`config.mk`:
```
export PLATFORM = asap7
export DESIGN_NAME = muldiv_unit
export DESIGN_NICKNAME = d
export VERILOG_FILES = /design/src/rtl/muldiv_pkg.sv /design/src/rtl/muldiv_sign_fix.sv /design/src/rtl/muldiv_unit.sv
export SDC_FILE = /design/constraint.sdc
export NUM_CORES = 1
export LEC_CHECK = 0
export BUFFER_PORTS_ARGS = -buffer_cell BUFx4_ASAP7_75t_R
export CORE_ASPECT_RATIO = 1.75
export CORE_MARGIN = 0.75
export CORE_UTILIZATION = 45
export CORNER = BC
export CTS_CLUSTER_DIAMETER = 40
export DETAILED_ROUTE_END_ITERATION = 12
export GPL_TIMING_DRIVEN = 0
export HOLD_SLACK_MARGIN = 8.0
export PLACE_DENSITY = 0.63
export SLEW_MARGIN = 20
export SYNTH_ARGS = -nofsm -noshare
export SYNTH_HDL_FRONTEND = slang
export SYNTH_HIERARCHICAL = 1
export SYNTH_MINIMUM_KEEP_SIZE = 0
export SYNTH_SLANG_ARGS = --single-unit
```
`constraint.sdc`:
```
# times in ps, capacitances in fF
create_clock -name clk_i -period 868 [get_ports clk_i]
set_input_delay 43.4 -clock clk_i [delete_from_list [all_inputs] [get_ports clk_i]]
set_output_delay 43.4 -clock clk_i [all_outputs]
set_load 0.5 [all_outputs]
```
`src/rtl/muldiv_pkg.sv`:
```
// Shared types for the iterative multiply/divide unit: op encoding and FSM states.
// Latency: n/a (types and pure helper functions only).
// Backpressure: n/a.
package muldiv_pkg;

    // Matches the op_i encoding presented by the decoder.
    typedef enum logic [1:0] {
        OP_MULT  = 2'b00,
        OP_MULTU = 2'b01,
        OP_DIV   = 2'b10,
        OP_DIVU  = 2'b11
    } op_e;

    typedef enum logic [1:0] {
        ST_IDLE = 2'b00,
        ST_CALC = 2'b01,
        ST_FIX  = 2'b10
    } state_e;

    function automatic logic op_is_signed(input op_e op);
        return (op == OP_MULT) || (op == OP_DIV);
    endfunction

    function automatic logic op_is_div(input op_e op);
        return (op == OP_DIV) || (op == OP_DIVU);
    endfunction

endpackage

```
`src/rtl/muldiv_sign_fix.sv`:
```
// Sign correction of the unsigned iteration result: negate-if on product or quotient/remainder.
// Latency: combinational.
// Backpressure: none; pure function of its inputs.
//
// Ports:
//   acc_i    : raw 2*WIDTH result; product, or {remainder, quotient} for divides
//   is_div_i : 1 selects the quotient/remainder interpretation of acc_i
//   neg_a_i  : negate the product (multiply) or the quotient (divide)
//   neg_b_i  : negate the remainder (divide only)
//   hi_o     : value destined for HI
//   lo_o     : value destined for LO
module muldiv_sign_fix
    import muldiv_pkg::*;
#(
    parameter int WIDTH = 32
) (
    input  logic [2*WIDTH-1:0] acc_i,
    input  logic               is_div_i,
    input  logic               neg_a_i,
    input  logic               neg_b_i,
    output logic [WIDTH-1:0]   hi_o,
    output logic [WIDTH-1:0]   lo_o
);

    logic [2*WIDTH-1:0] prod_fix;
    logic [WIDTH-1:0]   quot_fix;
    logic [WIDTH-1:0]   rem_fix;

    always_comb begin
        // The product is negated as one 2*WIDTH quantity so the borrow
        // from LO into HI is carried correctly.
        prod_fix = neg_a_i ? -acc_i : acc_i;
        quot_fix = neg_a_i ? -acc_i[WIDTH-1:0] : acc_i[WIDTH-1:0];
        rem_fix  = neg_b_i ? -acc_i[2*WIDTH-1:WIDTH] : acc_i[2*WIDTH-1:WIDTH];

        if (is_div_i) begin
            hi_o = rem_fix;
            lo_o = quot_fix;
        end else begin
            hi_o = prod_fix[2*WIDTH-1:WIDTH];
            lo_o = prod_fix[WIDTH-1:0];
        end
    end

endmodule

```
`src/rtl/muldiv_unit.sv`:
```
// Iterative MULT/MULTU/DIV/DIVU with HI/LO registers and MTHI/MTLO writes.
// Latency: WIDTH+1 cycles from start to done_o (1..WIDTH+1 with MULDIV_EARLY_OUT_EN).
// Backpressure: busy_o high while in flight; start_i and HI/LO writes are ignored while busy.
//
// Optional build macro: MULDIV_EARLY_OUT_EN
//   defined   : multiply leaves CALC once the remaining multiplier bits are zero,
//               divide-by-zero goes straight to FIX (latency 1)
//   undefined : every op takes exactly WIDTH+1 cycles
//
// Ports:
//   clk_i, rst_i        : clock (rising edge), synchronous active-low reset
//   start_i, op_i       : op request, sampled in IDLE only
//   data1_i, data2_i    : rs (multiplicand/dividend), rt (multiplier/divisor)
//   hi_we_i, lo_we_i    : MTHI / MTLO enables, data on wdata_i, honoured in IDLE only
//   busy_o              : op in flight
//   done_o              : one-cycle pulse in the cycle HI/LO first show the result
//   div0_o              : divide-by-zero flag, updated with done_o
//   hi_o, lo_o          : HI / LO registers
module muldiv_unit
    import muldiv_pkg::*;
#(
    parameter int               WIDTH    = 32,
    parameter logic [WIDTH-1:0] HILO_RST = '0
) (
    input  logic             clk_i,
    input  logic             rst_i,
    input  logic             start_i,
    input  logic [1:0]       op_i,
    input  logic [WIDTH-1:0] data1_i,
    input  logic [WIDTH-1:0] data2_i,
    input  logic             hi_we_i,
    input  logic             lo_we_i,
    input  logic [WIDTH-1:0] wdata_i,
    output logic             busy_o,
    output logic             done_o,
    output logic             div0_o,
    output logic [WIDTH-1:0] hi_o,
    output logic [WIDTH-1:0] lo_o
);

    localparam int            CW       = $clog2(WIDTH + 1);
    localparam logic [CW-1:0] CNT_LAST = CW'(WIDTH);

    // Registered state
    state_e             state_q, state_d;
    op_e                op_q,    op_d;
    logic [CW-1:0]      cnt_q,   cnt_d;
    // Multiply: {partial product, remaining multiplier}.
    // Divide:   {partial remainder, dividend bits shifting into quotient}.
    logic [2*WIDTH-1:0] acc_q,   acc_d;
    // Multiplicand magnitude (multiply) or divisor magnitude (divide).
    logic [WIDTH-1:0]   opnd_q,  opnd_d;
    logic               neg_a_q, neg_a_d;   // negate product / quotient
    logic               neg_b_q, neg_b_d;   // negate remainder
    logic               dz_q,    dz_d;      // current op is a divide by zero
    logic [WIDTH-1:0]   hi_q,    hi_d;
    logic [WIDTH-1:0]   lo_q,    lo_d;
    logic               done_q,  done_d;
    logic               div0_q,  div0_d;

    // Request decode
    op_e              op_in;
    logic             in_signed;
    logic             in_div;
    logic [WIDTH-1:0] mag1;
    logic [WIDTH-1:0] mag2;

    // Datapath for one iteration
    logic [CW-1:0]      cnt_nxt;
    logic [WIDTH:0]     mul_sum;
    logic [2*WIDTH-1:0] mul_step;
    logic [WIDTH:0]     div_rs;
    logic               div_ge;
    logic [WIDTH:0]     div_sub;
    logic [WIDTH:0]     div_rem;
    logic [2*WIDTH-1:0] div_step;
    logic               unused_div_rem_msb;

    // Result path
    logic               q_is_div;
    logic [2*WIDTH-1:0] fix_acc;
    logic [WIDTH-1:0]   fix_hi;
    logic [WIDTH-1:0]   fix_lo;

    always_comb begin
        op_in     = op_e'(op_i);
        in_signed = op_is_signed(op_in);
        in_div    = op_is_div(op_in);
        mag1      = (in_signed && data1_i[WIDTH-1]) ? -data1_i : data1_i;
        mag2      = (in_signed && data2_i[WIDTH-1]) ? -data2_i : data2_i;
    end

    always_comb begin
        cnt_nxt = cnt_q + CW'(1);

        // Shift-add: add the multiplicand when the current multiplier bit
        // is set, then shift the whole accumulator right by one. The sum
        // carries one extra bit that lands in the accumulator MSB.
        mul_sum  = {1'b0, acc_q[2*WIDTH-1:WIDTH]}
                 + (acc_q[0] ? {1'b0, opnd_q} : {(WIDTH+1){1'b0}});
        mul_step = {mul_sum, acc_q[WIDTH-1:1]};

        // Restoring divide: shift the next dividend bit into the remainder
        // and subtract the divisor when it fits. The remainder stays below
        // the divisor, so the shifted value needs one extra bit only.
        div_rs   = {acc_q[2*WIDTH-1:WIDTH], acc_q[WIDTH-1]};
        div_ge   = (div_rs >= {1'b0, opnd_q});
        div_sub  = div_rs - {1'b0, opnd_q};
        div_rem  = div_ge ? div_sub : div_rs;
        div_step = {div_rem[WIDTH-1:0], acc_q[WIDTH-2:0], div_ge};
        unused_div_rem_msb = div_rem[WIDTH];
    end

    assign q_is_div = op_is_div(op_q);

`ifdef MULDIV_EARLY_OUT_EN
    // Low WIDTH-cnt_nxt bits of the accumulator still hold unconsumed multiplier bits.
    logic [WIDTH-1:0] rem_mask;
    logic [CW-1:0]    fix_shift;

    assign rem_mask  = {WIDTH{1'b1}} >> cnt_nxt;
    assign fix_shift = CNT_LAST - cnt_q;
    // An early-exited multiply still owes WIDTH-cnt right shifts; they
    // only move zeros, so they collapse into one barrel shift here.
    assign fix_acc   = q_is_div ? acc_q : (acc_q >> fix_shift);
`else
    assign fix_acc   = acc_q;
`endif

    muldiv_sign_fix #(
        .WIDTH    (WIDTH)
    ) u_sign_fix (
        .acc_i    (fix_acc),
        .is_div_i (q_is_div),
        .neg_a_i  (neg_a_q),
        .neg_b_i  (neg_b_q),
        .hi_o     (fix_hi),
        .lo_o     (fix_lo)
    );

    always_comb begin
        state_d = state_q;
        op_d    = op_q;
        cnt_d   = cnt_q;
        acc_d   = acc_q;
        opnd_d  = opnd_q;
        neg_a_d = neg_a_q;
        neg_b_d = neg_b_q;
        dz_d    = dz_q;
        hi_d    = hi_q;
        lo_d    = lo_q;
        done_d  = 1'b0;
        div0_d  = div0_q;

        case (state_q)
            ST_IDLE: begin
                // A write here is overwritten by the result if start_i
                // is also high, since FIX writes HI/LO last.
                if (hi_we_i) hi_d = wdata_i;
                if (lo_we_i) lo_d = wdata_i;
                if (start_i) begin
                    state_d = ST_CALC;
                    op_d    = op_in;
                    cnt_d   = '0;
                    neg_a_d = in_signed && (data1_i[WIDTH-1] ^ data2_i[WIDTH-1]);
                    neg_b_d = in_signed && data1_i[WIDTH-1];
                    dz_d    = in_div && (data2_i == '0);
                    if (in_div) begin
                        acc_d  = {{WIDTH{1'b0}}, mag1};
                        opnd_d = mag2;
                    end else begin
                        acc_d  = {{WIDTH{1'b0}}, mag2};
                        opnd_d = mag1;
                    end
`ifdef MULDIV_EARLY_OUT_EN
                    // The remainder half must already equal |dividend| so
                    // the sign fix restores the original data1_i into HI.
                    if (in_div && (data2_i == '0)) begin
                        state_d = ST_FIX;
                        acc_d   = {mag1, {WIDTH{1'b1}}};
                    end
`endif
                end
            end

            ST_CALC: begin
                cnt_d = cnt_nxt;
                acc_d = q_is_div ? div_step : mul_step;
                if (cnt_nxt == CNT_LAST) state_d = ST_FIX;
`ifdef MULDIV_EARLY_OUT_EN
                if (!q_is_div && ((mul_step[WIDTH-1:0] & rem_mask) == '0)) begin
                    state_d = ST_FIX;
                end
`endif
            end

            ST_FIX: begin
                hi_d    = fix_hi;
                // Divide by zero: the restoring loop leaves |dividend| in
                // the remainder, but the quotient sign fix would spoil the
                // all-ones quotient, so force it.
                lo_d    = dz_q ? {WIDTH{1'b1}} : fix_lo;
                done_d  = 1'b1;
                div0_d  = dz_q;
                state_d = ST_IDLE;
            end

            default: begin
                state_d = ST_IDLE;
            end
        endcase
    end

    always_ff @(posedge clk_i) begin
        if (!rst_i) begin
            state_q <= ST_IDLE;
            op_q    <= OP_MULT;
            cnt_q   <= '0;
            acc_q   <= '0;
            opnd_q  <= '0;
            neg_a_q <= 1'b0;
            neg_b_q <= 1'b0;
            dz_q    <= 1'b0;
            hi_q    <= HILO_RST;
            lo_q    <= HILO_RST;
            done_q  <= 1'b0;
            div0_q  <= 1'b0;
        end else begin
            state_q <= state_d;
            op_q    <= op_d;
            cnt_q   <= cnt_d;
            acc_q   <= acc_d;
            opnd_q  <= opnd_d;
            neg_a_q <= neg_a_d;
            neg_b_q <= neg_b_d;
            dz_q    <= dz_d;
            hi_q    <= hi_d;
            lo_q    <= lo_d;
            done_q  <= done_d;
            div0_q  <= div0_d;
        end
    end

    assign busy_o = (state_q != ST_IDLE);
    assign done_o = done_q;
    assign div0_o = div0_q;
    assign hi_o   = hi_q;
    assign lo_o   = lo_q;

endmodule

```
`asap7_excerpts/config.mk`:
```
# From asap7/config.mk (excerpt)
# A value set with ?= is a default, which the design's own settings replace.
export DONT_USE_CELLS          = *x1p*_ASAP7* *xp*_ASAP7*
export DONT_USE_CELLS          += SDF* ICG*
export IO_PLACER_H             ?= M4
export IO_PLACER_V             ?= M5
export PLACE_DENSITY ?= 0.60
export MIN_ROUTING_LAYER       ?= M2
export MIN_CLK_ROUTING_LAYER   ?= M4
export MAX_ROUTING_LAYER       ?= M7
```
`asap7_excerpts/tech.lef`:
```
# From asap7/lef/asap7_tech_1x_201209.lef (excerpt)
LAYER M2
  TYPE ROUTING ;
  DIRECTION HORIZONTAL ;
  WIDTH 0.018 ;
  PITCH 0.045 0.036 ;
END M2
LAYER M3
  TYPE ROUTING ;
  DIRECTION VERTICAL ;
  PITCH 0.036 ;
  WIDTH 0.018 ;
END M3
LAYER M4
  TYPE ROUTING ;
  DIRECTION HORIZONTAL ;
  PITCH 0.048 ;
  WIDTH 0.024 ;
END M4
LAYER M5
  TYPE ROUTING ;
  DIRECTION VERTICAL ;
  PITCH 0.048 ;
  WIDTH 0.024 ;
END M5
LAYER M6
  TYPE ROUTING ;
  DIRECTION HORIZONTAL ;
  PITCH 0.064 ;
  WIDTH 0.032 ;
END M6
LAYER M7
  TYPE ROUTING ;
  DIRECTION VERTICAL ;
  PITCH 0.064 ;
  WIDTH 0.032 ;
  TYPE ROUTING ;
  DIRECTION VERTICAL ;
END M7
# From asap7/lef/asap7sc7p5t_28_R_1x_220121a.lef (excerpt)
SITE asap7sc7p5t
  CLASS CORE ;
  SIZE 0.054 BY 0.270 ;
END asap7sc7p5t
```
`asap7_excerpts/setRC.tcl`:
```
# From asap7/setRC.tcl (excerpt)
# Resistance in kohm and capacitance in fF, per um of wire. Final timing uses extracted values instead.
set_layer_rc -layer M2 -resistance 4.62311E-02 -capacitance 1.84542E-01
set_layer_rc -layer M3 -resistance 3.63251E-02 -capacitance 1.53955E-01
set_layer_rc -layer M4 -resistance 2.03083E-02 -capacitance 1.89434E-01
set_layer_rc -layer M5 -resistance 1.93005E-02 -capacitance 1.71593E-01
set_layer_rc -layer M6 -resistance 1.18619E-02 -capacitance 1.76146E-01
set_layer_rc -layer M7 -resistance 1.25311E-02 -capacitance 1.47030E-01
set_wire_rc -signal -resistance 3.23151E-02 -capacitance 1.73323E-01
set_wire_rc -clock -resistance 5.13971E-02 -capacitance 1.44549E-01
```
`asap7_excerpts/cells.lib`:
```
/* An excerpt, not the whole library; the values are those that the flow read. It holds, for a
   selection of cell families, the type with the most instances after synthesis of run 1. Some cells
   of the worst setup path after synthesis of run 1 are included. Some of that path's arcs have
   their delay table, with only the index points near the path's slews and loads. Of an arc's
   conditions, only those that set its delay on the path are kept. The other tables are samples, cut
   to their first index points. All files have the units and conditions of the first. Everything
   else is left out. */
/* asap7/lib/NLDM/asap7sc7p5t_AO_RVT_FF_nldm_211120.lib.gz */
library (asap7sc7p5t_AO_RVT_FF_nldm_211120) {
  delay_model : table_lookup;
  capacitive_load_unit (1,ff);
  leakage_power_unit : "1pW";
  time_unit : "1ps";
  voltage_unit : "1V";
  nom_temperature : 0;
  nom_voltage : 0.77;
  operating_conditions (PVT_0P77V_0C) {
    process : 1;
    temperature : 0;
    voltage : 0.77;
  }
  lu_table_template (delay_template_7x7_x1) {
    variable_1 : input_net_transition;
    variable_2 : total_output_net_capacitance;
  }
  cell (AO221x1_ASAP7_75t_R) {
    area : 0.1458;
    pin (Y) {
      direction : output;
      function : "(A1 * A2) + (B1 * B2) + (C)";
      timing () {
        related_pin : "B2";
        timing_sense : positive_unate;
        timing_type : combinational;
        when : "(A1 * !A2 * B1 * !C)";
        cell_fall (delay_template_7x7_x1) {
          index_1 ("5, 10");
          index_2 ("0.72, 1.44");
          values ( \
            "19.5926, 22.1633", \
            "20.8026, 23.3764" \
          );
        }
      }
    }
    pin (A1) {
      direction : input;
      capacitance : 0.524398;
    }
    pin (A2) {
      direction : input;
      capacitance : 0.490212;
    }
    pin (B1) {
      direction : input;
      capacitance : 0.570435;
    }
    pin (B2) {
      direction : input;
      capacitance : 0.537586;
    }
    pin (C) {
      direction : input;
      capacitance : 0.534412;
    }
  }
}
/* asap7/lib/NLDM/asap7sc7p5t_INVBUF_RVT_FF_nldm_220122.lib.gz */
library (asap7sc7p5t_INVBUF_RVT_FF_nldm_211120) {
  lu_table_template (delay_template_7x7_x1) {
    variable_1 : input_net_transition;
    variable_2 : total_output_net_capacitance;
  }
  cell (BUFx2_ASAP7_75t_R) {
    area : 0.0729;
    leakage_power () {
      value : 86.9786;
    }
    pin (Y) {
      direction : output;
      function : "A";
      timing () {
        related_pin : "A";
        timing_sense : positive_unate;
        timing_type : combinational;
        cell_rise (delay_template_7x7_x1) {
          index_1 ("5, 10, 20, 40");
          index_2 ("2.88, 5.76, 11.52, 23.04");
          values ( \
            "15.1458, 19.2469, 27.0069, 42.2618", \
            "16.6819, 20.7855, 28.5441, 43.7948", \
            "19.4002, 23.4934, 31.2509, 46.5124", \
            "23.184, 27.2907, 35.1222, 50.3904" \
          );
        }
      }
    }
    pin (A) {
      direction : input;
      capacitance : 0.577042;
    }
  }
  cell (INVx1_ASAP7_75t_R) {
    area : 0.04374;
    leakage_power () {
      value : 32.6162;
    }
    pin (Y) {
      direction : output;
      function : "!A";
    }
    pin (A) {
      direction : input;
      capacitance : 0.683716;
    }
  }
}
/* asap7/lib/NLDM/asap7sc7p5t_OA_RVT_FF_nldm_211120.lib.gz */
library (asap7sc7p5t_OA_RVT_FF_nldm_211120) {
  lu_table_template (delay_template_7x7_x1) {
    variable_1 : input_net_transition;
    variable_2 : total_output_net_capacitance;
  }
  cell (OA211x2_ASAP7_75t_R) {
    area : 0.11664;
    leakage_power () {
      value : 109.87;
    }
    pin (Y) {
      direction : output;
      function : "(A1 * B * C) + (A2 * B * C)";
    }
    pin (A1) {
      direction : input;
      capacitance : 0.541166;
    }
    pin (A2) {
      direction : input;
      capacitance : 0.570419;
    }
    pin (B) {
      direction : input;
      capacitance : 0.437017;
    }
    pin (C) {
      direction : input;
      capacitance : 0.447261;
    }
  }
  cell (OA21x2_ASAP7_75t_R) {
    area : 0.10206;
    pin (Y) {
      direction : output;
      function : "(A1 * B) + (A2 * B)";
      timing () {
        related_pin : "A2";
        timing_sense : positive_unate;
        timing_type : combinational;
        cell_fall (delay_template_7x7_x1) {
          index_1 ("10, 20, 40");
          index_2 ("1.44, 2.88");
          values ( \
            "18.2879, 20.7219", \
            "21.2878, 23.7336", \
            "25.9783, 28.526" \
          );
        }
      }
    }
    pin (A1) {
      direction : input;
      capacitance : 0.618357;
    }
    pin (A2) {
      direction : input;
      capacitance : 0.64849;
    }
    pin (B) {
      direction : input;
      capacitance : 0.636321;
    }
  }
}
/* asap7/lib/NLDM/asap7sc7p5t_SIMPLE_RVT_FF_nldm_211120.lib.gz */
library (asap7sc7p5t_SIMPLE_RVT_FF_nldm_250407) {
  lu_table_template (delay_template_7x7) {
    variable_1 : input_net_transition;
    variable_2 : total_output_net_capacitance;
  }
  power_lut_template (power_template_7x7) {
    variable_1 : input_transition_time;
    variable_2 : total_output_net_capacitance;
  }
  cell (FAx1_ASAP7_75t_R) {
    area : 0.20412;
    pin (CON) {
      direction : output;
      function : "(!A * !B) + (!A * !CI) + (!B * !CI)";
      timing () {
        related_pin : "CI";
        timing_sense : negative_unate;
        timing_type : combinational;
        when : "(A * !B)";
        cell_fall (delay_template_7x7) {
          index_1 ("5, 10, 20");
          index_2 ("0.72, 1.44, 2.88");
          values ( \
            "10.9892, 14.0294, 19.9788", \
            "12.4386, 15.5025, 21.48", \
            "15.3452, 18.5059, 24.4997" \
          );
        }
      }
    }
    pin (SN) {
      direction : output;
      function : "(A * B * !CI) + (A * !B * CI) + (!A * B * CI) + (!A * !B * !CI)";
    }
    pin (A) {
      direction : input;
      capacitance : 2.04328;
    }
    pin (B) {
      direction : input;
      capacitance : 2.24198;
    }
    pin (CI) {
      direction : input;
      capacitance : 1.65129;
    }
  }
  cell (OR2x2_ASAP7_75t_R) {
    area : 0.08748;
    pin (Y) {
      direction : output;
      function : "(A) + (B)";
      timing () {
        related_pin : "B";
        timing_sense : positive_unate;
        timing_type : combinational;
        cell_rise (delay_template_7x7) {
          index_1 ("20, 40, 80");
          index_2 ("1.44, 2.88, 5.76");
          values ( \
            "17.8193, 20.1622, 24.3099", \
            "21.6832, 24.0893, 28.3038", \
            "26.7702, 29.2902, 33.576" \
          );
        }
      }
    }
    pin (A) {
      direction : input;
      capacitance : 0.574119;
    }
    pin (B) {
      direction : input;
      capacitance : 0.572042;
    }
  }
  cell (XNOR2x2_ASAP7_75t_R) {
    area : 0.16038;
    cell_leakage_power : 154.365;
    leakage_power () {
      value : 154.365;
    }
    pin (Y) {
      direction : output;
      function : "(A * B) + (!A * !B)";
      timing () {
        related_pin : "B";
        timing_sense : negative_unate;
        timing_type : combinational;
        when : "!A";
        cell_fall (delay_template_7x7) {
          index_1 ("5, 10, 20");
          index_2 ("1.44, 2.88");
          values ( \
            "24.56, 27.1547", \
            "25.7601, 28.3497", \
            "27.6704, 30.2613" \
          );
        }
      }
      internal_power () {
        related_pin : "B";
        rise_power (power_template_7x7) {
          index_1 ("5, 10, 20");
          index_2 ("1.44, 2.88, 5.76");
          values ( \
            "1.28126, 1.30148, 1.31864", \
            "1.26902, 1.28803, 1.30624", \
            "1.2616, 1.28099, 1.29937" \
          );
        }
      }
    }
    pin (A) {
      direction : input;
      capacitance : 1.08224;
    }
    pin (B) {
      direction : input;
      capacitance : 1.01434;
    }
  }
}
/* asap7/lib/NLDM/asap7sc7p5t_SEQ_RVT_FF_nldm_220123.lib */
library (asap7sc7p5t_SEQ_RVT_FF_nldm_220123) {
  lu_table_template (delay_template_7x7) {
    variable_1 : input_net_transition;
    variable_2 : total_output_net_capacitance;
  }
  power_lut_template (passive_power_template_7x1) {
    variable_1 : input_transition_time;
  }
  cell (DFFHQNx1_ASAP7_75t_R) {
    area : 0.2916;
    leakage_power () {
      value : 150.698;
    }
    pin (QN) {
      direction : output;
      function : "IQN";
      timing () {
        related_pin : "CLK";
        timing_sense : non_unate;
        timing_type : rising_edge;
        cell_rise (delay_template_7x7) {
          index_1 ("5, 10, 20");
          index_2 ("0.72, 1.44");
          values ( \
            "33.7549, 37.0862", \
            "35.3278, 38.6193", \
            "37.8917, 41.225" \
          );
        }
      }
    }
    pin (CLK) {
      direction : input;
      capacitance : 0.52201;
      internal_power () {
        when : "(!D * !QN)";
        fall_power (passive_power_template_7x1) {
          index_1 ("5, 10, 20");
          values ( \
            "0.729938, 0.724046, 0.718802" \
          );
        }
      }
    }
    pin (D) {
      direction : input;
      capacitance : 0.62135;
    }
    ff (IQN,IQNN) {
      clocked_on : "CLK";
      next_state : "!D";
    }
  }
}
```
==> Yosys cells after proc, flatten, opt, wreduce, memory -nomap -nowiden <==
Index checks and enable logic that the tools add are counted.
{ "op_classes": {"addsub": 8, "order_cmp": 1, "eq_ne": 11, "muxes": 25, "n_bitwise": 1, "n_reduce_logical": 18} }
{ "op_table": {"columns": ["op", "n"], "rows": [
  ["$mux 32", 13],
  ["$mux 64", 3],
  ["$neg 32->32", 4],
  ["$pmux 32 s2", 2],
  ["$pmux 64 s2", 1],
  ["$neg 64->64", 1],
  ["$add 32x32->33", 1],
  ["$ge 33x32->1", 1],
  ["$logic_not 32->1", 1],
  ["$sub 32x32->32", 1],
  ["$pmux 6 s2", 1],
  ["$eq 2x2->1 const B", 5],
  ["$reduce_and 2->1", 5],
  ["$ne 2x2->1 const B", 4],
  ["$add 6x1->6 const B", 1],
  ["$eq 6x6->1 const B", 1],
  ["$mux 6", 1],
  ["$reduce_bool 2->1", 3],
  ["$logic_and 1x1->1", 4],
  ["$logic_not 2->1", 2],
  ["$mux 2", 2],
  ["$pmux 2 s2", 1],
  ["$logic_or 1x1->1", 3],
  ["$eq 2x1->1 const B", 1],
  ["2 further kinds", 2]
]} }
{ "totals": {"regBits": 175, "inputBits": 103, "output_inout_bits": 67, "wordCells": 76} }

==> Logic depth before layout (Yosys ltp) <==
Gate-level depths: netlist of run 1.
{ "depth": {"depth_word": 7, "mapped_depth": 16, "mapped_depth_nobuf": 12} }

==> Hierarchy <==
Netlist of run 1, hierarchy kept.
{ "modules_own_cells": {"columns": ["mod", "n_inst", "cells_each", "area_per_inst_um2", "seq_area_each_um2"], "rows": [
  ["muldiv_unit", 1, 2068, 243.909, 50.738],
  ["muldiv_sign_fix", 1, 273, 30.224, 0.000]
]} }

==> Worst setup path after synthesis of run 1 <==
No wires, ideal clock.
{ "synth_path": {"path_type": "register to register", "startpoint": "register acc_q[0]", "endpoint": "register acc_q[55]", "setup_time_ps": 9.3, "t_arrival_ps": 403.7, "required_time_ps": 858.7, "path_slack_ps": 455.0, "stages_incl_launch_ff": 17, "n_path_buf": 5, "period_less_slack_ps": 413.0, "path_cell_list": "DFFHQNx1 > BUFx2 > BUFx2 > BUFx2 > BUFx2 > BUFx2 > OR2x2 > FAx1 > OA21x2 > AO32x1 > OA21x2 > OAI21x1 > OA222x2 > OA211x2 > OA21x2 > XNOR2x2 > AO221x1"} }
{ "synth_via": {"elab_chain_len": 4} }
{ "synth_lines": {"columns": ["element", "line_no", "source"], "rows": [
  ["from (decl)", "muldiv_unit.sv:50", "logic [2*WIDTH-1:0] acc_q, acc_d;"],
  ["from (signal assigned)", "muldiv_unit.sv:219", "acc_q <= '0;"],
  ["from (signal assigned)", "muldiv_unit.sv:232", "acc_q <= acc_d;"],
  ["$mux 32", "muldiv_unit.sv:100", "+ (acc_q[0] ? {1'b0, opnd_q} : {(WIDTH+1){1'b0}});"],
  ["$add 32x32->33", "muldiv_unit.sv:100", null],
  ["$mux 64", "muldiv_unit.sv:188", "acc_d = q_is_div ? div_step : mul_step;"],
  ["$pmux 64 s2", "muldiv_unit.sv:155", "case (state_q)"]
]} }
No other way between the ends.
A chain may end at the register's enable or synchronous reset.

==> Final worst setup path of run 1 <==
{ "layout_path": {"startpoint": "register acc_q[0]", "endpoint": "register acc_q[51]"} }
Same word-level chain as after synthesis.

==> The excerpt's cells in the synthesized netlist of run 1 <==
{ "synth_cells_by_type": {"columns": ["cell", "n", "total_area_um2"], "rows": [
  ["OA211x2", 192, 22.395],
  ["BUFx2", 188, 13.705],
  ["INVx1", 183, 8.004],
  ["XNOR2x2", 176, 28.227],
  ["DFFHQNx1", 174, 50.738],
  ["OA21x2", 108, 11.022],
  ["OR2x2", 61, 5.336],
  ["AO221x1", 47, 6.853],
  ["FAx1", 2, 0.408],
  ["other types (31)", 1210, 127.444],
  ["total", 2341, 274.133]
]} }

==> Worst setup path after synthesis of run 1, arc by arc <==
No wires, ideal clock.
{ "synth_path_start": {"path_type": "register to register", "launch_clock_arrival_ps": 0.0} }
{ "synth_path_arcs": {"columns": ["cell", "arc", "edge_in_out", "in_slew_ps", "fanout", "load_fF", "cell_delay_ps"], "rows": [
  ["DFFHQNx1", "CLK->QN", "rise->rise", 0.0, 1, 0.58, 31.5],
  ["BUFx2", "A->Y", "rise->rise", 11.7, 6, 4.09, 18.9],
  ["BUFx2", "A->Y", "rise->rise", 15.2, 10, 8.01, 25.2],
  ["BUFx2", "A->Y", "rise->rise", 26.7, 10, 10.10, 30.6],
  ["BUFx2", "A->Y", "rise->rise", 32.9, 10, 8.54, 29.7],
  ["BUFx2", "A->Y", "rise->rise", 28.5, 10, 8.09, 28.3],
  ["OR2x2", "B->Y", "rise->rise", 27.1, 1, 1.65, 19.5],
  ["FAx1", "CI->CON", "rise->fall", 9.3, 4, 2.87, 21.2],
  ["OA21x2", "A2->Y", "fall->fall", 39.9, 1, 0.44, 24.2],
  ["AO32x1", "B2->Y", "fall->fall", 6.7, 3, 2.36, 26.6],
  ["OA21x2", "A2->Y", "fall->fall", 16.7, 2, 2.31, 21.8],
  ["OAI21x1", "A1->Y", "fall->rise", 10.4, 2, 1.76, 11.9],
  ["OA222x2", "C2->Y", "rise->rise", 16.6, 2, 1.58, 28.3],
  ["OA211x2", "A2->Y", "rise->rise", 11.7, 3, 2.97, 23.6],
  ["OA21x2", "A1->Y", "rise->rise", 14.8, 2, 1.58, 18.9],
  ["XNOR2x2", "B->Y", "rise->fall", 9.2, 1, 0.53, 23.9],
  ["AO221x1", "B2->Y", "fall->fall", 6.4, 1, 0.62, 19.6]
]} }
{ "synth_capture": {"t_arrival_ps": 403.7, "required_time_ps": 858.7, "path_slack_ps": 455.0} }

==> results by group, run 1 <==
Floorplanning
  • Die area: 688.4 sq um
  • DIE HEIGHT: 34.15 um
  • Initial Util: 0.4542
  • I/O pin count: 170
  • DIE WIDTH: 20.16 um
  • Core area: 603.6 sq um
  • Num rows: 120

Min path
  • Hold Crit Class: input pin to flip-flop

Worst setup path
  • CP bufs+invs: 5
  • Slowest CP cell: BUFx2
  • Req. time, crit path: 927 ps
  • Cell Chain, Critical Path: BUFx2 -> BUFx2 -> BUFx2 -> BUFx2 -> BUFx2 -> OR2x2 -> FAx1 -> OA21x2 -> AO32x1 -> OA21x2 -> OAI21x1 -> OA222x2 -> OA211x2 -> XNOR2x2 -> AO221x1 -> AO21x1
  • CP dominant cell by count: BUFx2
  • Crit path DAT: 564 ps
  • Critical Path End Type: flip-flop
  • CP max stage delay: 40 ps
  • Crit-path max FO: 10
  • Startpoint Class: flip-flop
  • R2R Setup Slk: 362 ps
  • CP Class: flip-flop to flip-flop
  • CP delay by family, top: compound AO/OA/AOI/OAI gates

Clocking
  • CTS Sinks: 174
  • CTS tree: done
  • Clock Latency Late Sink: 67 ps
  • Cts hold-fix bufs: 0
  • Worst-path clk slew: 15 ps
  • CTS Buf Count: 17
  • CTS Root Cell: BUFx8
  • CTS H-tree depth: 4
  • Cts repair resizes: 0
  • Post-CTS setup buffers: 0
  • CTS Buffer Depth: 2

Drt
  • DRT M2 WL: 2.710 mm
  • M4 wire len: 717 um
  • Via count: 23.82k
  • Antenna-violating nets left: 0
  • Length of routed M3 wiring: 4.934 mm
  • Via-to-Cell Ratio: 8.568
  • Wire length per cell: 3.308 um
  • 1st-iter DRT viols: 645
  • Final wirelength: 9.196 mm
  • DRC viols: 0
  • 1st-pass router iterations: 5

Cells and area
  • Share of layout cells above drive strength 1: 0.4913
  • Nets: 2632
  • Area Overhead vs Synth: 12.00%
  • Final Util: 0.5087
  • Multi-input gate area: 201.6 sq um
  • Filler cells: 3350
  • Ant diodes: 0
  • Post-route cell area: 307.0 sq um
  • Layout Cells excl Fill: 2780
  • Seq. cell area: 50.74 sq um

Logic synthesis
  • Largest family of logic cells by synthesized area: compound AO/OA/AOI/OAI gates
  • Leading area contributor after synthesis: DFFHQNx1
  • Async SR Flop Fraction: 0
  • Post-synth top area share: 0.1851
  • XOR/XNOR share of the synthesized area: 0.1562
  • Adder-cell area share of the yosys netlist: 0.01776
  • Simple logic cell fraction of the synthesized area: 0.2687
  • Leading cell type by number of instances after synthesis: OA211x2
  • Synth area leaders: DFFHQNx1 (19%), XNOR2x2 (10%), OA211x2 (8.2%)
  • Cell variety after synth: 40
  • Synth Flop Type: DFFHQNx1
  • Post-Syn Instances: 2341
  • Seq/Total Area, Yosys: 0.1851
  • Synth cell count leaders: OA211x2 (192), BUFx2 (188), INVx1 (183)
  • Synthesized area: 274.1 sq um
  • Syn nets: 2446
  • Seq cells post-synth: 174
  • Post-synthesis compound-gate area fraction: 0.2927
  • Synth warn: 33
  • Syn Area/Cell: 0.1171 sq um

Timing
  • Setup TNS: 0 ps
  • Slew HR: 0.6926
  • Final Slew Violations: 0
  • RSZ-0062 raised after global routing: no
  • Final Cycle Share: 0.5825
  • Hold Vio Cnt, Final: 0
  • Final setup skew: 10.22 ps
  • Minimum clock period: 505.6 ps
  • Max Clk Rate: 1.978 GHz
  • Final worst setup slack: 362.4 ps
  • Final setup fails: 0
  • Worst slew pin tran: 98.38 ps

Power
  • Leakage power: 228.8 nW
  • Power Density: 4193 nW/um^2
  • VDD IR-drop max: 2304 uV

Job
  • Max-Cap Viols: 0

Place
  • Setup WS pre-CTS: 362.3 ps
  • Detailed Place HPWL: 7.573 mm
  • Cells after DPL: 2748
  • Area post-placement: 298.2 sq um
  • Final Wtd Congestion: 0.6651
  • I/O Buffers: 167

Global routing
  • Remaining Overflow, GRT: 0
  • Vias in the first global route: 21.64k
  • Largest net degree at the start of global routing: 19
  • First-pass GRT wire length: 13.04 mm
  • GRT Total Usage: 0.1576

Run status
  • Status: complete, no violations
[worst paths after layout]
check	start	endpoint	cells past startpoint
worst max-delay path	acc_q[0]	acc_q[51]	16
worst min-delay path	wdata_i[6]	lo_o[6]	3
worst max register to register	acc_q[0]	acc_q[51]	16
worst min register to register	cnt_q[5]	state_q[1]	1
[kinds of logic after synthesis]
family / count (synthesis)
xor gates and xnor gates: 267
and+or+nand+nor: 811
DFF: 174
buffers and inverters: 372
adders and majority gates: 36
AOI/OAI and AO/OA: 681
[cell type report]
type	count	share of cell area
plain buffers	189	0.04492
flip-flops and latches	174	0.1653
well taps	240	0.02279
clock buffers	20	0.02023
repair buffers	167	0.05551
multi-input cells	1795	0.6566
clock inverters	12	0.008642
inverters	183	0.02607
[metal layers]
layer,track usage,vias up,part of all wire
M7,0.001457,-,0.0020
M6,0,8,0.00022
M5,0.09423,12,0.088
M4,0.02499,370,0.078
M3,0.3660,1704,0.54
M2,0.2755,13010,0.29
M1,-,8720,-
[cells in the final DEF (no fill, tap or decap), types with 4 or more instances in the layout]
| cell | netlist | routed |
|---|---|---|
| XOR2x2 | 91 | 91 |
| AO32x1 | 42 | 42 |
| NOR2x1 | 90 | 90 |
| INVx1 | 183 | 183 |
| OA31x2 | 7 | 7 |
| NOR3x1 | 4 | 4 |
| BUFx16f | 0 | 16 |
| NAND2x1 | 160 | 160 |
| OAI21x1 | 32 | 32 |
| OR2x2 | 61 | 61 |
| AND4x1 | 17 | 17 |
| AO22x1 | 13 | 13 |
| AOI21x1 | 12 | 12 |
| AO31x2 | 8 | 8 |
| BUFx4 | 0 | 167 |
| AND3x1 | 98 | 98 |
| AO21x1 | 154 | 154 |
| MAJx2 | 34 | 34 |
| DFFHQNx1 | 174 | 174 |
| AOI211x1 | 24 | 24 |
| NAND3x1 | 8 | 8 |
| BUFx2 | 188 | 188 |
| OR3x1 | 132 | 132 |
| OAI22x1 | 5 | 5 |
| AO221x1 | 47 | 47 |
| OA22x2 | 5 | 5 |
| OR5x1 | 21 | 21 |
| AND2x2 | 154 | 154 |
| OA211x2 | 192 | 192 |
| XNOR2x2 | 176 | 176 |
| AOI22x1 | 7 | 7 |
| OA21x2 | 108 | 108 |
| OR4x1 | 64 | 64 |
| AO222x2 | 15 | 15 |
[flip-flops by register name (all words and copies together), names as in the netlist]
register / count
cnt_q: 6
neg_b_q: 1
neg_a_q: 1
op_q: 1
dz_q: 1
state_q: 2
div0_o: 1
done_o: 1
lo_o: 32
opnd_q: 32
acc_q: 64
hi_o: 32
[where the power goes]
part           total, W  leakage, nW  internal (W)  switching, W
clock network  0.000384         7.64      0.000222      0.000162
registers      0.000345         28.2      0.000332     0.0000137
logic          0.000558          193      0.000282      0.000275
[per-stage QoR]
stage                power, W  hold slack, ps
global route         0.001313           17.80
CTS                  0.001282           16.70
floorplan           0.0007994           38.17
finish               0.001287           19.40
detailed placement  0.0009040           40.59
global placement    0.0009016           40.41
[worst reg2reg max path: stages (launching register included)]
cell	delay (ps)
DFFHQNx1	35
BUFx2	23
BUFx2	34
BUFx2	42
BUFx2	50
BUFx2	42
OR2x2	30
FAx1	24
OA21x2	26
AO32x1	29
OA21x2	25
OAI21x1	17
OA222x2	33
OA211x2	26
XNOR2x2	27
AO221x1	22
AO21x1	18
No activity file was read; power rests on OpenSTA's default activity.
==> run 2, diff against run 1 <==
--- a/config.mk
+++ b/config.mk
@@ -14,7 +14,7 @@
 export DETAILED_ROUTE_END_ITERATION = 12
 export GPL_TIMING_DRIVEN = 0
 export HOLD_SLACK_MARGIN = 8.0
-export PLACE_DENSITY = 0.63
+export PLACE_DENSITY = 0.65
 export SLEW_MARGIN = 20
 export SYNTH_ARGS = -nofsm -noshare
 export SYNTH_HDL_FRONTEND = slang
==> constraint.sdc (replaced) <==
# times in ps, capacitances in fF
create_clock -name clk_i -period 430 [get_ports clk_i]
set_input_delay 21.5 -clock clk_i [delete_from_list [all_inputs] [get_ports clk_i]]
set_output_delay 21.5 -clock clk_i [all_outputs]
set_load 0.5 [all_outputs]
==> run 2 against run 1 <==
Compared with the run above: hold slack worse by 9.1 ps; first-iteration DRC count is 9.1% higher; register-to-register slack worse by 350 ps; sequential power is 100% higher; sequential cell count stayed put; sequential share of layout area is 0.23 points lower; combinational power is 100% higher; die area stayed put; via count is 0.97% higher; setup slack worse by 350 ps; global-route usage is 0.25 points lower; fmax is 20% higher.
==> results by group, run 2 (synthesis results as in run 1) <==
Run status
  • Status: complete, no violations

Drt
  • Via-to-Cell Ratio: 8.502 (-0.78%)
  • DRC viols: 0 (unchanged)
  • Via count: 24.05k (+0.97%)
  • M4 wire len: 694 um (-3.2%)
  • DRT M2 WL: 2.644 mm (-2.4%)
  • 1st-iter DRT viols: 704 (+9.1%)
  • Wire length per cell: 3.204 um (-3.1%)
  • Antenna-violating nets left: 0 (unchanged)
  • Final wirelength: 9.065 mm (-1.4%)
  • Length of routed M3 wiring: 4.921 mm (-0.26%)
  • 1st-pass router iterations: 7 (+2)

Power
  • Comb power frac: 0.440 (+0.007)
  • Power Density: 8267 nW/um^2 (+97%)
  • Flop pwr share: 0.270 (+0.002)
  • Leakage power: 230.6 nW (+0.80%)
  • Clock Power Share: 0.290 (-0.008)
  • VDD IR-drop max: 4959 uV (+120%)
  • Internal: 0.001644 W (+97%)
  • Sw Ratio: 0.3614 (+0.01120)
  • Sw power: 0.0009306 W (+110%)

Clocking
  • CTS Root Cell: BUFx8
  • CTS Buffer Depth: 2 (unchanged)
  • Post-CTS setup buffers: 0 (unchanged)
  • CTS Sinks: 174 (unchanged)
  • Worst-path clk slew: 14 ps (about the same)
  • CTS Buf Count: 17 (unchanged)
  • CTS tree: done
  • Clock Latency Late Sink: 65 ps (about the same)
  • CTS H-tree depth: 4 (unchanged)

Global routing
  • Remaining Overflow, GRT: 0 (unchanged)
  • Vias in the first global route: 21.90k (+1.2%)
  • Largest net degree at the start of global routing: 29 (+10)
  • First-pass GRT wire length: 12.91 mm (-1.0%)
  • GRT Total Usage: 0.1551 (-0.002453)

Worst setup path
  • Crit-path max FO: 28 (+18)
  • Req. time, crit path: 483 ps (-443 ps)
  • FF-to-FF path depth: 14 (-2)
  • Critical Path End Type: flip-flop
  • Crit path DAT: 476 ps (-89 ps)
  • Startpoint Class: flip-flop
  • CP Class: flip-flop to flip-flop

Timing
  • Final Cycle Share: 0.9821 (+0.3995)
  • Min Hold Slack: 10.31 ps (-9.088 ps)
  • Hold Vio Cnt, Final: 0 (unchanged)
  • Max Clk Rate: 2.368 GHz (+20%)
  • Final setup fails: 0 (unchanged)
  • Final setup skew: 8.528 ps (-1.691 ps)
  • Slew HR: 0.6984 (+0.005803)
  • Worst slew pin tran: 96.52 ps (-1.857 ps)
  • Final Slew Violations: 0 (unchanged)
  • Minimum clock period: 422.3 ps (-83.34 ps)
  • Final worst setup slack: 7.714 ps (-354.7 ps)

Place
  • Detailed Place HPWL: 7.499 mm (-0.97%)
  • I/O Buffers: 167 (unchanged)
  • Setup WS pre-CTS: -77.61 ps (-439.9 ps)
  • Final Wtd Congestion: 0.6685 (+0.51%)
  • Area post-placement: 298.2 sq um (unchanged)

Job
  • Max-Cap Viols: 0 (unchanged)

Cells and area
  • Largest register FFs: 64 (unchanged)
  • Share of layout cells above drive strength 1: 0.5010 (+0.009627)
  • Most frequent cells in the layout: BUFx2 (235), OA211x2 (192), INVx1 (183)
  • Top reg by flops: acc_q
  • Final Util: 0.5160 (+0.007319)
  • Leading cell type in the layout, fill and taps excluded: BUFx2
  • Nets: 2681 (+1.9%)
  • Area Overhead vs Synth: 13.62%
  • Post-route cell area: 311.5 sq um (+1.4%)
  • Ant diodes: 0 (unchanged)

Floorplanning
  • Initial Util: 0.4542 (unchanged)
  • I/O pin count: 170 (unchanged)
  • DIE HEIGHT: 34.15 um (unchanged)
  • Die area: 688.4 sq um (unchanged)
  • Num rows: 120 (unchanged)
  • DIE WIDTH: 20.16 um (unchanged)
  • Core area: 603.6 sq um (unchanged)

Min path
  • Hold path cells: 4 (+1)
  • Hold Crit Class: input pin to flip-flop
## run 2: cell types whose count changed in the layout (fill, tap and decap cells not counted), sizes merged
cell	previous run	this run
BUF	376	422
INV	189	187
CKINVDC	6	11
## run 2: path summary, 6_finish.rpt
path / startpoint / to / slack (ps)
max: acc_q[0] / acc_q[55] / 8
min: data1_i[12] / opnd_q[12] / 10
max reg2reg: acc_q[0] / acc_q[55] / 8
min reg2reg: cnt_q[5] / state_q[1] / 41
## run 2: power groups by stage
stage	Sequential, W	Clock (W)	Combinational, W
2_1_floorplan	0.000711	0	0.000902
3_3_place_gp	0.000715	0	0.00110
6_report	0.000696	0.000746	0.00113
5_1_grt	0.000698	0.000766	0.00116
3_5_place_dp	0.000716	0	0.00111
4_1_cts	0.000697	0.000748	0.00112
## run 2: layout make-up
type,count,area [sq um]
well taps,240,6.998
repair buffers,219,20.83
inverters,183,8.004
multi-input cells,1795,201.6
plain buffers,186,13.66
flip-flops and latches,174,50.74
clock buffers,17,5.307
fillers,3319,292.2
clock inverters,15,4.316
## run 2: worst max-delay path: stages, from the launching register on
cell and delay (ps):
DFFHQNx1 36, BUFx2 23, BUFx5 34, BUFx4f 31, OR2x2 22, FAx1 25, OA21x2 26, AO32x1 29
OA21x2 24, OAI21x1 18, OA222x2 32, OA211x2 26, OA21x2 20, XNOR2x2 20, AO221x1 19
## run 2: layer usage
| metal | part of all wire | vias up | global-route usage |
|---|---|---|---|
| M7 | 0.0015 | - | 0.002024 |
| M6 | 0 | 2 | 0 |
| M5 | 0.087 | 2 | 0.09096 |
| M4 | 0.077 | 343 | 0.02499 |
| M3 | 0.54 | 1653 | 0.3626 |
| M2 | 0.29 | 13230 | 0.2693 |
| M1 | - | 8818 | - |
## run 2: through the flow
step                      instances  total power, W  TNS, ps
after floorplan                2341        0.001613        0
after global placement         2748        0.001817   -650.2
after CTS                      2829        0.002564        0
after global routing           2829        0.002626  -0.6502
final                          2829        0.002575        0
after detailed placement       2748        0.001822   -674.0
## run 2: timing repair
item                                   4_1_cts  5_1_grt
gates resized for setup                      2        4
hold buffers                                52        0
endpoints found under the hold margin       55        0
setup endpoints to repair                   14        6
pin swaps                                    0        0
==> run 3, diff against run 2 <==
--- a/config.mk
+++ b/config.mk
@@ -14,7 +14,7 @@
 export DETAILED_ROUTE_END_ITERATION = 12
 export GPL_TIMING_DRIVEN = 0
 export HOLD_SLACK_MARGIN = 8.0
-export PLACE_DENSITY = 0.65
+export PLACE_DENSITY = 0.63
 export SLEW_MARGIN = 20
 export SYNTH_ARGS = -nofsm -noshare
 export SYNTH_HDL_FRONTEND = slang
==> constraint.sdc (replaced) <==
# times in ps, capacitances in fF
create_clock -name clk_i -period 466 [get_ports clk_i]
set_input_delay 23.3 -clock clk_i [delete_from_list [all_inputs] [get_ports clk_i]]
set_output_delay 23.3 -clock clk_i [all_outputs]
set_load 0.5 [all_outputs]
==> run 3 against run 2 <==
Compared with the run above: combinational power decreased by 7%; cell area is 0.41% lower; via count fell by 0.40%; largest cell class unchanged; largest power group unchanged; highest routed layer unchanged.
==> results by group, run 3 (synthesis results as in run 1) <==
Global routing
  • First-pass GRT wire length: 13.08 mm (+1.3%)
  • Largest net degree at the start of global routing: 20 (-31%)
  • GRT Total Usage: 0.1577 (+0.002532)
  • Remaining Overflow, GRT: 0 (unchanged)
  • Vias in the first global route: 21.81k (-0.42%)

Drt
  • Length of routed M3 wiring: 4.954 mm (+0.67%)
  • DRT M2 WL: 2.688 mm (+1.7%)
  • 1st-pass router iterations: 6 (-1)
  • M4 wire len: 714 um (+2.9%)
  • Via-to-Cell Ratio: 8.486 (-0.19%)
  • Via count: 23.96k (-0.40%)
  • DRC viols: 0 (unchanged)
  • Wire length per cell: 3.248 um (+1.4%)
  • Antenna-violating nets left: 0 (unchanged)
  • 1st-iter DRT viols: 723 (+2.7%)
  • Final wirelength: 9.170 mm (+1.2%)

Timing
  • Final setup skew: 10.28 ps (+1.755 ps)
  • Final Slew Violations: 0 (unchanged)
  • Max Clk Rate: 2.229 GHz (-5.9%)
  • Final setup fails: 0 (unchanged)
  • Hold Vio Cnt, Final: 0 (unchanged)
  • Slew HR: 0.6056 (-0.09275)
  • Final Cycle Share: 0.9628 (-0.01925)
  • RSZ-0062 raised after global routing: no
  • Minimum clock period: 448.7 ps (+26.38 ps)
  • Worst slew pin tran: 126.2 ps (+29.68 ps)

Floorplanning
  • Initial Util: 0.4542 (unchanged)
  • Num rows: 120 (unchanged)
  • DIE HEIGHT: 34.15 um (unchanged)
  • DIE WIDTH: 20.16 um (unchanged)
  • Core area: 603.6 sq um (unchanged)
  • I/O pin count: 170 (unchanged)
  • Die area: 688.4 sq um (unchanged)

Cells and area
  • Filler cells: 3344 (+0.75%)
  • Share of layout cells above drive strength 1: 0.4998 (-0.001159)
  • Layout Cells excl Fill: 2823 (-0.21%)
  • Area Overhead vs Synth: 13.15%
  • Final Util: 0.5139 (-0.002101)
  • Ant diodes: 0 (unchanged)
  • Leading cell type in the layout, fill and taps excluded: BUFx2
  • Post-route cell area: 310.2 sq um (-0.41%)
  • Most frequent cells in the layout: BUFx2 (230), OA211x2 (192), INVx1 (183)
  • Largest register FFs: 64 (unchanged)
  • Nets: 2675 (-0.22%)
  • Top reg by flops: acc_q

Run status
  • Status: complete, no violations

Worst setup path
  • Crit path DAT: 508 ps (+32 ps)
  • FF-to-FF path depth: 14 (unchanged)
  • Startpoint Class: flip-flop
  • Cell Chain, Critical Path: BUFx2 -> BUFx3 -> BUFx2 -> OR2x2 -> FAx1 -> OA21x2 -> AO32x1 -> OA21x2 -> OAI21x1 -> OA222x2 -> OA211x2 -> XNOR2x2 -> AO221x1 -> AO21x1
  • R2R Path End: acc_q[51]
  • Critical Path End Type: flip-flop
  • Req. time, crit path: 525 ps (+42 ps)
  • Worst R2R Start: acc_q[0]
  • CP bufs+invs: 3 (unchanged)
  • Crit-path max FO: 28 (unchanged)
  • CP max stage delay: 45 ps (+10 ps)
  • Worst Setup SP: acc_q[0]
  • CP delay by family, top: compound AO/OA/AOI/OAI gates
  • Slowest CP cell: BUFx2
  • CP Class: flip-flop to flip-flop
  • R2R Setup Slk: 17 ps (+10 ps)

Power
  • VDD IR-drop max: 4491 uV (-9.4%)
  • Leakage power: 230.7 nW (about the same)
  • Power Density: 7751 nW/um^2 (-6.2%)

Place
  • I/O Buffers: 167 (unchanged)
  • Final Wtd Congestion: 0.6651 (-0.51%)
  • Cells after DPL: 2748 (unchanged)
  • Area post-placement: 298.2 sq um (unchanged)
  • Detailed Place HPWL: 7.573 mm (+0.98%)

Clocking
  • Clock Latency Late Sink: 67 ps (+2 ps)
  • CTS Buf Count: 17 (unchanged)
  • Worst-path clk slew: 12 ps (-2 ps)
  • CTS tree: done
  • CTS H-tree depth: 4 (unchanged)
  • Post-CTS setup buffers: 0 (unchanged)
  • CTS Sinks: 174 (unchanged)
  • CTS Buffer Depth: 2 (unchanged)
  • CTS Root Cell: BUFx8

Min path
  • Hold Crit Class: input pin to flip-flop
  • Hold path cells: 4 (unchanged)
  • Hold Crit Endpoint: lo_o[29]
  • Hold path start: wdata_i[29]

Job
  • Max-Cap Viols: 0 (unchanged)
-- run 3: changes by cell type in the layout (fill, tap and decap cells not counted), moves of 2 or more --
cell          previous run  this run
BUFx12                   0         2
INVx6                    1         3
BUFx2                  235       230
CKINVDCx9p33             3         0
CKINVDCx10               0         2
-- run 3: final cells by class --
class	instances	area [sq um]	share of cell area
well taps	240	6.998	0.02256
repair buffers	212	20.32	0.06552
plain buffers	187	13.66	0.04404
clock inverters	12	2.654	0.008555
clock buffers	20	6.211	0.02002
multi-input cells	1795	201.6	0.6499
inverters	183	8.004	0.02580
flip-flops and latches	174	50.74	0.1636
-- run 3: worst max-delay path by stage --
stage          slack [ps]         to  depth (start not counted)
5_1_grt                13  acc_q[55]                         14
3_5_place_dp          -40  acc_q[55]                         16
6_report               17  acc_q[51]                         14
2_1_floorplan          53  acc_q[55]                         16
4_1_cts                 7  acc_q[51]                         15
3_3_place_gp          -38  acc_q[55]                         16
-- run 3: routing by layer --
| layer | track usage | share of wire | vias to the layer above |
|---|---|---|---|
| M7 | 0.001457 | 0.0016 | - |
| M6 | 0 | 0.00011 | 8 |
| M5 | 0.09283 | 0.087 | 10 |
| M4 | 0.02302 | 0.078 | 354 |
| M3 | 0.3679 | 0.54 | 1658 |
| M2 | 0.2767 | 0.29 | 13120 |
| M1 | - | - | 8806 |
-- run 3: stage by stage --
stage / TNS (ps) / hold WS, ps / setup WS [ps] / total power (W)
CTS: 0 / 8.138 / 6.585 / 0.002396
global placement: -211.0 / 40.41 / -38.42 / 0.001679
finish: 0 / 11.24 / 17.33 / 0.002404
detailed placement: -224.2 / 40.59 / -39.70 / 0.001684
floorplan: 0 / 38.17 / 52.95 / 0.001489
global route: 0 / 8.511 / 12.74 / 0.002453
-- run 3: report_power, final --
| group | switching, W | internal, W | leakage [nW] |
|---|---|---|---|
| clock network | 0.000301 | 0.000414 | 7.64 |
| registers | 0.0000255 | 0.000618 | 28.2 |
| logic | 0.000513 | 0.000532 | 195 |
| total | 0.000840 | 0.00156 | 231 |
-- run 3: worst min-delay path, stage by stage --
cell and delay (ps):
BUFx2 10, BUFx4 18, AO21x1 15, OA211x2 21
-- run 3: repair_timing --
action / in CTS / in global routing
hold buffers: 45 / 0
endpoints found under the setup margin: 9 / 3
gates resized for setup: 1 / 0
pin swaps: 0 / 0
endpoints found under the hold margin: 43 / 0
